==> src/rtl/csi2tx_payload_dw_buffer_if.sv <==
// Payload dword stream in, trimmed/enabled dword stream out, plus CRC and error status.
// The master side is the line source and consumer; the slave side is the buffer.
interface csi2tx_payload_dw_buffer_if;
    logic        line_start;
    logic [15:0] cfg_wc;
    logic [31:0] dw;
    logic        dw_vld;
    logic [31:0] out_dw;
    logic [3:0]  out_be;
    logic        out_last;
    logic        out_vld;
    logic        out_rdy;
    logic [15:0] crc_out;
    logic        crc_vld;
    logic        ovf_err;
    logic        len_err;
    logic        err_clr;

    modport master (
        output line_start, cfg_wc, dw, dw_vld, out_rdy, err_clr,
        input  out_dw, out_be, out_last, out_vld, crc_out, crc_vld, ovf_err, len_err
    );

    modport slave (
        input  line_start, cfg_wc, dw, dw_vld, out_rdy, err_clr,
        output out_dw, out_be, out_last, out_vld, crc_out, crc_vld, ovf_err, len_err
    );
endinterface

==> src/rtl/csi2tx_payload_dw_buffer.sv <==
// Trims packed payload dwords to the line word count, accumulates CSI-2 CRC-16, buffers in a FIFO.
// Latency: dw_vld at N -> out_vld at N+1. Backpressure: out_rdy stalls the FIFO; a full FIFO drops writes (ovf_err).
module csi2tx_payload_dw_buffer #(
    parameter int DEPTH = 16,
    parameter int AW    = 4
) (
    input  logic                        clk,
    input  logic                        rst,
    csi2tx_payload_dw_buffer_if.slave   bus
);

    localparam logic [1:0] ST_IDLE   = 2'd0;
    localparam logic [1:0] ST_ACTIVE = 2'd1;
    localparam logic [1:0] ST_DONE   = 2'd2;

    logic [1:0]  state;
    logic [15:0] rem;
    logic [15:0] crc;
    logic        crc_vld_q;
    logic        ovf_q;
    logic        len_q;

    logic [36:0] mem [DEPTH];
    logic [AW:0] wr_ptr;
    logic [AW:0] rd_ptr;

    // Reflected CCITT polynomial, one byte LSB-first.
    function automatic logic [15:0] crc_byte(input logic [15:0] c, input logic [7:0] b);
        logic [15:0] r;
        r = c ^ {8'h00, b};
        for (int i = 0; i < 8; i++) begin
            r = r[0] ? ((r >> 1) ^ 16'h8408) : (r >> 1);
        end
        return r;
    endfunction

    logic [1:0]  eff_state;
    logic [15:0] eff_rem;
    logic [15:0] eff_crc;
    logic        accept;
    logic        last;
    logic [3:0]  be;
    logic [15:0] crc_next;
    logic        empty;
    logic        full;
    logic        rd_en;
    logic        wr_en;
    logic        drop;
    logic        len_set;

    // A line_start takes effect before the same-cycle dword is judged.
    always_comb begin
        eff_state = state;
        eff_rem   = rem;
        eff_crc   = crc;
        if (bus.line_start) begin
            eff_state = (bus.cfg_wc != 16'd0) ? ST_ACTIVE : ST_DONE;
            eff_rem   = bus.cfg_wc;
            eff_crc   = 16'hFFFF;
        end
    end

    always_comb begin
        accept = bus.dw_vld && (eff_state == ST_ACTIVE);
        last   = (eff_rem <= 16'd4);
        be     = 4'hF;
        if (last) begin
            be = 4'((5'd1 << eff_rem[2:0]) - 5'd1);
        end
        crc_next = eff_crc;
        for (int i = 0; i < 4; i++) begin
            if (be[i]) begin
                crc_next = crc_byte(crc_next, bus.dw[8*i +: 8]);
            end
        end
    end

    always_comb begin
        empty   = (wr_ptr == rd_ptr);
        full    = (wr_ptr[AW] != rd_ptr[AW]) && (wr_ptr[AW-1:0] == rd_ptr[AW-1:0]);
        rd_en   = !empty && bus.out_rdy;
        wr_en   = accept && (!full || rd_en);
        drop    = accept && full && !rd_en;
        len_set = (bus.line_start && (state == ST_ACTIVE)) ||
                  (bus.dw_vld && (eff_state != ST_ACTIVE));
    end

    always_ff @(posedge clk) begin
        if (rst) begin
            state     <= ST_IDLE;
            rem       <= 16'd0;
            crc       <= 16'hFFFF;
            crc_vld_q <= 1'b0;
            ovf_q     <= 1'b0;
            len_q     <= 1'b0;
            wr_ptr    <= '0;
            rd_ptr    <= '0;
        end else begin
            if (accept) begin
                state <= last ? ST_DONE : eff_state;
                rem   <= last ? 16'd0 : (eff_rem - 16'd4);
                crc   <= crc_next;
            end else begin
                state <= eff_state;
                rem   <= eff_rem;
                crc   <= eff_crc;
            end

            if (accept && last) begin
                crc_vld_q <= 1'b1;
            end else if (bus.line_start) begin
                crc_vld_q <= (bus.cfg_wc == 16'd0);
            end

            // Clear wins over a same-cycle error event.
            if (bus.err_clr) begin
                ovf_q <= 1'b0;
                len_q <= 1'b0;
            end else begin
                ovf_q <= ovf_q | drop;
                len_q <= len_q | len_set;
            end

            if (wr_en) begin
                wr_ptr <= wr_ptr + 1'b1;
            end
            if (rd_en) begin
                rd_ptr <= rd_ptr + 1'b1;
            end
        end
    end

    always_ff @(posedge clk) begin
        if (wr_en) begin
            mem[wr_ptr[AW-1:0]] <= {last, be, bus.dw};
        end
    end

    logic [36:0] head;
    assign head = empty ? 37'd0 : mem[rd_ptr[AW-1:0]];

    assign bus.out_last = head[36];
    assign bus.out_be   = head[35:32];
    assign bus.out_dw   = head[31:0];
    assign bus.out_vld  = !empty;
    assign bus.crc_out  = crc;
    assign bus.crc_vld  = crc_vld_q;
    assign bus.ovf_err  = ovf_q;
    assign bus.len_err  = len_q;

endmodule

==> src/flat_wrapper.sv <==
// flat-port wrapper written by rule: the top's interface ports become plain ports
module csi2tx_payload_dw_buffer_flat 
#(
    parameter int DEPTH = 16,
    parameter int AW    = 4
)
  (clk, rst, bus_line_start, bus_cfg_wc, bus_dw, bus_dw_vld, bus_out_rdy, bus_err_clr, bus_out_dw, bus_out_be, bus_out_last, bus_out_vld, bus_crc_out, bus_crc_vld, bus_ovf_err, bus_len_err);
  csi2tx_payload_dw_buffer_if bus_i ();
  input  logic clk;
  input  logic rst;
  input wire logic [$bits(bus_i.line_start)-1:0] bus_line_start;
  input wire logic [$bits(bus_i.cfg_wc)-1:0] bus_cfg_wc;
  input wire logic [$bits(bus_i.dw)-1:0] bus_dw;
  input wire logic [$bits(bus_i.dw_vld)-1:0] bus_dw_vld;
  input wire logic [$bits(bus_i.out_rdy)-1:0] bus_out_rdy;
  input wire logic [$bits(bus_i.err_clr)-1:0] bus_err_clr;
  output wire logic [$bits(bus_i.out_dw)-1:0] bus_out_dw;
  output wire logic [$bits(bus_i.out_be)-1:0] bus_out_be;
  output wire logic [$bits(bus_i.out_last)-1:0] bus_out_last;
  output wire logic [$bits(bus_i.out_vld)-1:0] bus_out_vld;
  output wire logic [$bits(bus_i.crc_out)-1:0] bus_crc_out;
  output wire logic [$bits(bus_i.crc_vld)-1:0] bus_crc_vld;
  output wire logic [$bits(bus_i.ovf_err)-1:0] bus_ovf_err;
  output wire logic [$bits(bus_i.len_err)-1:0] bus_len_err;
  assign bus_i.line_start = bus_line_start;
  assign bus_i.cfg_wc = bus_cfg_wc;
  assign bus_i.dw = bus_dw;
  assign bus_i.dw_vld = bus_dw_vld;
  assign bus_i.out_rdy = bus_out_rdy;
  assign bus_i.err_clr = bus_err_clr;
  assign bus_out_dw = bus_i.out_dw;
  assign bus_out_be = bus_i.out_be;
  assign bus_out_last = bus_i.out_last;
  assign bus_out_vld = bus_i.out_vld;
  assign bus_crc_out = bus_i.crc_out;
  assign bus_crc_vld = bus_i.crc_vld;
  assign bus_ovf_err = bus_i.ovf_err;
  assign bus_len_err = bus_i.len_err;
  csi2tx_payload_dw_buffer #(.DEPTH(DEPTH), .AW(AW)) u_core (.clk(clk), .rst(rst), .bus(bus_i));
endmodule
==> config.mk <==
export PLATFORM = asap7
export DESIGN_NAME = csi2tx_payload_dw_buffer_flat
export DESIGN_NICKNAME = d
export VERILOG_FILES = /design/src/rtl/csi2tx_payload_dw_buffer_if.sv /design/src/rtl/csi2tx_payload_dw_buffer.sv /design/src/flat_wrapper.sv
export SDC_FILE = /design/constraint.sdc
export NUM_CORES = 1
export LEC_CHECK = 0
export BUFFER_PORTS_ARGS = -buffer_cell BUFx2_ASAP7_75t_R
export CORE_MARGIN = 2
export CORE_UTILIZATION = 47
export CORNER = TC
export CTS_BUF_LIST = BUFx8_ASAP7_75t_R
export CTS_CLUSTER_SIZE = 30
export DETAILED_ROUTE_END_ITERATION = 6
export PLACE_DENSITY = 0.68
export SLEW_MARGIN = 10
export SYNTH_ARGS = -nofsm -noshare
export SYNTH_HDL_FRONTEND = slang
export SYNTH_SLANG_ARGS = --single-unit
==> constraint.sdc <==
# times in ps, capacitances in fF
create_clock -name clk -period 820 [get_ports clk]
set_input_delay 164 -clock clk [delete_from_list [all_inputs] [get_ports clk]]
set_output_delay 164 -clock clk [all_outputs]
set_load 0.5 [all_outputs]
## Yosys cells after proc, flatten, opt, wreduce, memory -nomap -nowiden

Memory sizes are Yosys's and may differ from the RTL's. A register that Yosys moved wholly into a read port is not among the register bits.
Index checks and enable logic that the tools add are counted.

- Add/sub/neg operators: 4
- Magnitude comparators: 1
- Eq/ne operators: 6
- Shifts and indexed selects: 1
- Multiplexer cells: 53
- Bitwise logic cells: 38
- Reduce and logical (&&, ||, !) cells: 18

Operators with widths:

| operator | number |
|---|---|
| $mux W16 | 41 |
| $not A2 Y3 | 32 |
| $xor A16 B8 Y16 | 4 |
| $mux W37 | 1 |
| $le A16 B3 Y1 const B | 1 |
| $logic_not A16 Y1 | 1 |
| $reduce_bool A16 Y1 | 1 |
| $sub A16 B3 Y16 const B | 1 |
| $mux W4 | 3 |
| $add A5 B1 Y5 const B | 2 |
| $logic_and A1 B1 Y1 | 9 |
| $mux W2 | 4 |
| $eq A5 B5 Y1 | 1 |
| $eq A2 B1 Y1 const B | 2 |
| $eq A4 B4 Y1 | 1 |
| $mux W1 | 4 |
| $shl A1 B3 Y4 const A | 1 |
| $sub A4 B1 Y4 const B | 1 |
| $logic_not A1 Y1 | 3 |
| $logic_or A1 B1 Y1 | 2 |
| $ne A2 B1 Y1 const B | 1 |
| $or A1 B1 Y1 | 2 |
| $reduce_bool A2 Y1 | 1 |
| $reduce_or A2 Y1 | 1 |
| $ne A1 B1 Y1 | 1 |

- Flip-flop bits (word level): 47
- RAM bits: 592
- Output and inout bits: 57
- Word-level logic and storage cells: 130
- Memories kept: 1

Memories:

| name | depth | width | read ports | clocked after Yosys merged registers in | wr ports | line | RTL |
|---|---|---|---|---|---|---|---|
| u_core.mem | 16 | 37 | 1 | 1 | 1 | csi2tx_payload_dw_buffer.sv:23 | `logic [36:0] mem [DEPTH];` |

## Longest topological paths before layout

- Word-level depth: 74
- Mapped depth: 19

## Worst setup path after synthesis

OpenSTA, ideal clock, no wires.

- Path type: input to register
- Start point: in bus_line_start
- End point: reg u_core.crc[2] (netlist: u_core.bus.crc_out[2])
- Setup time: 6.8 ps
- Arrival: 732.5 ps
- Required time: 813.2 ps
- Slack: 80.7 ps
- Cell stages on the path: 17
- Path buffers: 3
- Path through: BUFx6f BUFx12f NOR2x2 AO21x1 OR4x1 BUFx6f OR4x2 AO21x2 AO22x1 AND5x1 OR5x1 OR5x1 AND5x1 AND2x4 OA211x2 OR4x1 OA211x2

- Word-level cells in the longest chain between the ends: 46
- Elaborated cells on any way between the ends: 69
- Those cells by class: 1 x add/sub; 1 x order compare; 1 x eq/ne; 1 x shift; 41 x mux; 23 x bitwise; 1 x reduce/logical

Ends and longest elaborated chain:

| item | line | RTL |
|---|---|---|
| from (decl) | flat_wrapper.sv:11 | `input wire logic [$bits(bus_i.line_start)-1:0] bus_line_start;` |
| $mux W16 | csi2tx_payload_dw_buffer.sv:56 | `if (bus.line_start) begin` |
| $xor A16 B8 Y16 | csi2tx_payload_dw_buffer.sv:30 | `r = c ^ {8'h00, b};` |
| $mux W16 | csi2tx_payload_dw_buffer.sv:32 | `r = r[0] ? ((r >> 1) ^ 16'h8408) : (r >> 1);` |
| $mux W16 or $not A2 Y3 (tied branches) | -- |  |
| $mux W16 | csi2tx_payload_dw_buffer.sv:32 |  |
| $mux W16 or $not A2 Y3 (tied branches) | -- |  |
| $mux W16 (3 in a row) | csi2tx_payload_dw_buffer.sv:32 |  |
| $not A2 Y3 (no line) or $mux W16 (tied branches) | -- |  |
| [... 24 more ...] | -- |  |
| $xor A16 B8 Y16 | csi2tx_payload_dw_buffer.sv:30 |  |
| $mux W16 (2 in a row) | csi2tx_payload_dw_buffer.sv:32 |  |
| $mux W16 or $not A2 Y3 (tied branches) | -- |  |
| $mux W16 (3 in a row) | csi2tx_payload_dw_buffer.sv:32 |  |
| $not A2 Y3 (no line) or $mux W16 (tied branches) | -- |  |
| $mux W16 (2 in a row) | csi2tx_payload_dw_buffer.sv:32 |  |
| $mux W16 | csi2tx_payload_dw_buffer.sv:72 | `if (be[i]) begin` |
| $mux W16 * | csi2tx_payload_dw_buffer.sv:99 | `if (accept) begin` |
| to (signal assigned) | csi2tx_payload_dw_buffer.sv:102 | `crc <= crc_next;` |
| to (signal assigned) | csi2tx_payload_dw_buffer.sv:106 | `crc <= eff_crc;` |
| to (decl) | csi2tx_payload_dw_buffer.sv:18 | `logic [15:0] crc;` |

Every way passes the cells marked *; elsewhere a longest branch is shown, timed or not.
A chain may end at the register's enable or synchronous reset.

==> impl_metrics.env <==
export IMPL_status="complete, no violations"
export IMPL_cts_root_buf="BUFx8"
export IMPL_area_growth_pct=3.34
export IMPL_power_mw=3.11
export IMPL_grt_pass1_wl_um=18900
export IMPL_cp_required_ps=656
export IMPL_power_leakage_nw=487
export IMPL_synth_ff_type="DFFHQNx1"
export IMPL_ioPinCount=111
export IMPL_die_h_um=36.8
export IMPL_cellPowerDensity_nw_per_um2=5960
export IMPL_synthCells=4201
export IMPL_port_buffers=110
export IMPL_die_area_um2=1350
export IMPL_num_vias=37831
export IMPL_overflow=0
export IMPL_drcViolationCount=0
export IMPL_synth_nets=4255
export IMPL_cts_setup_buffers=0
export IMPL_fin_setup_tns_ps=0
export IMPL_die_w_um=36.8
export IMPL_dp_cells=4310
export IMPL_initial_core_util_pct=47.7
export IMPL_irDropWorstVdd_mv=2.69
export IMPL_clkLatencyLatePin_ps=96
export IMPL_htreeDepth=3
export IMPL_cts_resized_gates=0
export IMPL_yosys_warnings=1
export IMPL_maxCapViolations=0
export IMPL_synth_seq_area_share_pct=37.1
export IMPL_drt_iter0_markers=959
export IMPL_routed_wl_um=13000
export IMPL_start_kind="flop"
export IMPL_postPlaceCellArea_um2=503
export IMPL_hold_viol=0
export IMPL_grt_pass1_vias=31932
export IMPL_netlist_area_um2=506
export IMPL_drive_gt1_share_pct=23.6
export IMPL_hold_worst_slack_ps=65.1
export IMPL_rows=120
export IMPL_multiInputGateArea_um2=273
export IMPL_ctsHoldBuffers=0
export IMPL_setup_worst_path_end_class="output port"
export IMPL_clkSinkCount=643
export IMPL_antenna_left=0
export IMPL_crit_type="flop to output port"
export IMPL_clockBufferDepth=3
export IMPL_synth_cell_type_count=44
export IMPL_register_area_um2=188
export IMPL_viasPerCell=8.49
export IMPL_syn_avg_cell_area_um2=0.120
export IMPL_cp_max_fo=69
export IMPL_n_fill_cell=5461
export IMPL_ys_ff_latch=643
export IMPL_track_usage_pct=11.1
export IMPL_worstMarginPinSlew_ps=307
export IMPL_final_cell_area_um2=523
export IMPL_netlist_top_cells_count="AO21x1, DFFHQNx1, BUFx2"
export IMPL_yosysTopAreaCell="DFFHQNx1"
export IMPL_synthTopCellsByArea="DFFHQNx1, AO21x1, OA211x2"
export IMPL_drv_slew=0
export IMPL_fin_ws_ps=92.0
export IMPL_arrival_ps=564
export IMPL_fmax_mhz=1370
export IMPL_dp_hpwl_um=7820
export IMPL_num_antenna_cells=0
export IMPL_grt_setup_unrepaired="false"
export IMPL_fin_util_pct=49.3
export IMPL_finalNetCount=4145
export IMPL_first_pass_iters=4
export IMPL_gp_congestion=0.619
export IMPL_cts_tree="built"
export IMPL_avgRoutedWirePerCell_um=2.93
export IMPL_final_period_utilization_pct=88.8
export IMPL_fin_cells=4455
export IMPL_synth_top_area_share_pct=37.1
export IMPL_hold_path_class="flop to flop"
export IMPL_cts_buffers=80
export IMPL_clock_skew_ps=7.95
export IMPL_ys_async_sr_fraction_pct=0
export IMPL_coreArea_um2=1060
export IMPL_grt_max_degree=134
export IMPL_min_period_ps=728
export IMPL_post_place_ws_ps=37.7
export IMPL_relSlewSlack_pct=4.15
export IMPL_clk_pin_slew_ps=15
export IMPL_yosysMostFrequentCell="AO21x1"
export IMPL_setup_viol=0
registers in the layout, indices dropped and copies added, names as in the netlist, named ones only:
signal / cells
u_core.rd_ptr: 5
u_core.bus.ovf_err: 1
u_core.state: 2
u_core.mem: 592
u_core.wr_ptr: 5
u_core.bus.crc_out: 16
u_core.rem: 16
u_core.bus.len_err: 1
u_core.bus.crc_vld: 1
cell families (layout without fill, tap and decap cells):
group / Yosys count / after routing / share of synthesized area (%)
compound gates: 1269 / 1269 / 25.6
flops: 643 / 643 / 37.1
xor+xnor: 78 / 78 / 2.48
simple gates: 1452 / 1452 / 25.9
buf+inv: 759 / 712 / 8.92
routing by layer:
| metal | GRT usage [%] | vias to the layer above | wire [µm] |
|---|---|---|---|
| M1 | - | 14156 | - |
| M2 | 26.7 | 20791 | 4910 |
| M3 | 22.6 | 2632 | 6300 |
| M4 | 2.78 | 248 | 1610 |
| M5 | 1.56 | 2 | 210 |
| M6 | 0.0223 | 2 | 2 |
| M7 | 0.0368 | - | 4 |
report_power, final:
group          internal, mW  switching, mW
sequential             1.10         0.0651
clock                 0.412          0.350
combinational         0.621          0.567
path summary, 6_finish.rpt:
check                                                        end  cells after the start                        from  slack [ps]
worst max register to register  u_core.bus.crc_out[0]$_SDFF_PP1_                     15    u_core.rem[9]$_SDFF_PP0_         178
worst min register to register        u_core.mem[9][0]$_DFFE_PP_                      2  u_core.mem[9][0]$_DFFE_PP_          65
worst min-delay path                  u_core.mem[9][0]$_DFFE_PP_                      2  u_core.mem[9][0]$_DFFE_PP_          65
worst max-delay path                               bus_out_dw[8]                      7                        flop          92
cell usage in the layout, fill, tap and decap left out, types with 8 or more instances in the layout:
| master | count |
|---|---|
| AND2x2 | 78 |
| AND3x1 | 353 |
| AND4x1 | 38 |
| AND5x1 | 17 |
| AO211x2 | 8 |
| AO21x1 | 696 |
| AO31x2 | 9 |
| AOI211x1 | 16 |
| AOI21x1 | 20 |
| BUFx2 | 110 |
| BUFx3 | 68 |
| BUFx6f | 25 |
| BUFx8 | 97 |
| DFFHQNx1 | 640 |
| INVx1 | 392 |
| INVx2 | 10 |
| NAND2x1 | 366 |
| NAND3x1 | 12 |
| NOR2x1 | 341 |
| NOR3x1 | 11 |
| OA211x2 | 325 |
| OA21x2 | 137 |
| OAI21x1 | 30 |
| OR2x2 | 12 |
| OR3x1 | 163 |
| OR4x1 | 38 |
| OR5x1 | 18 |
| XNOR2x2 | 63 |
| XOR2x2 | 14 |
area by class of cell:
type	count	area share [%]
well taps	301	1.68
clock buffers	97	3.25
flip-flops and latches	643	35.9
inverters	364	3.06
multi-input cells	2799	52.3
clock inverters	48	0.496
repair buffers	203	3.37
critical path: stages, from the launching register on:
cell and delay [ps]:
DFFHQNx3 122, INVx3 86, BUFx6f 64, OA211x2 66, OR3x1 32, AND3x1 22, OA21x2 26, BUFx2 24
Power figures use the tool's default switching activity.
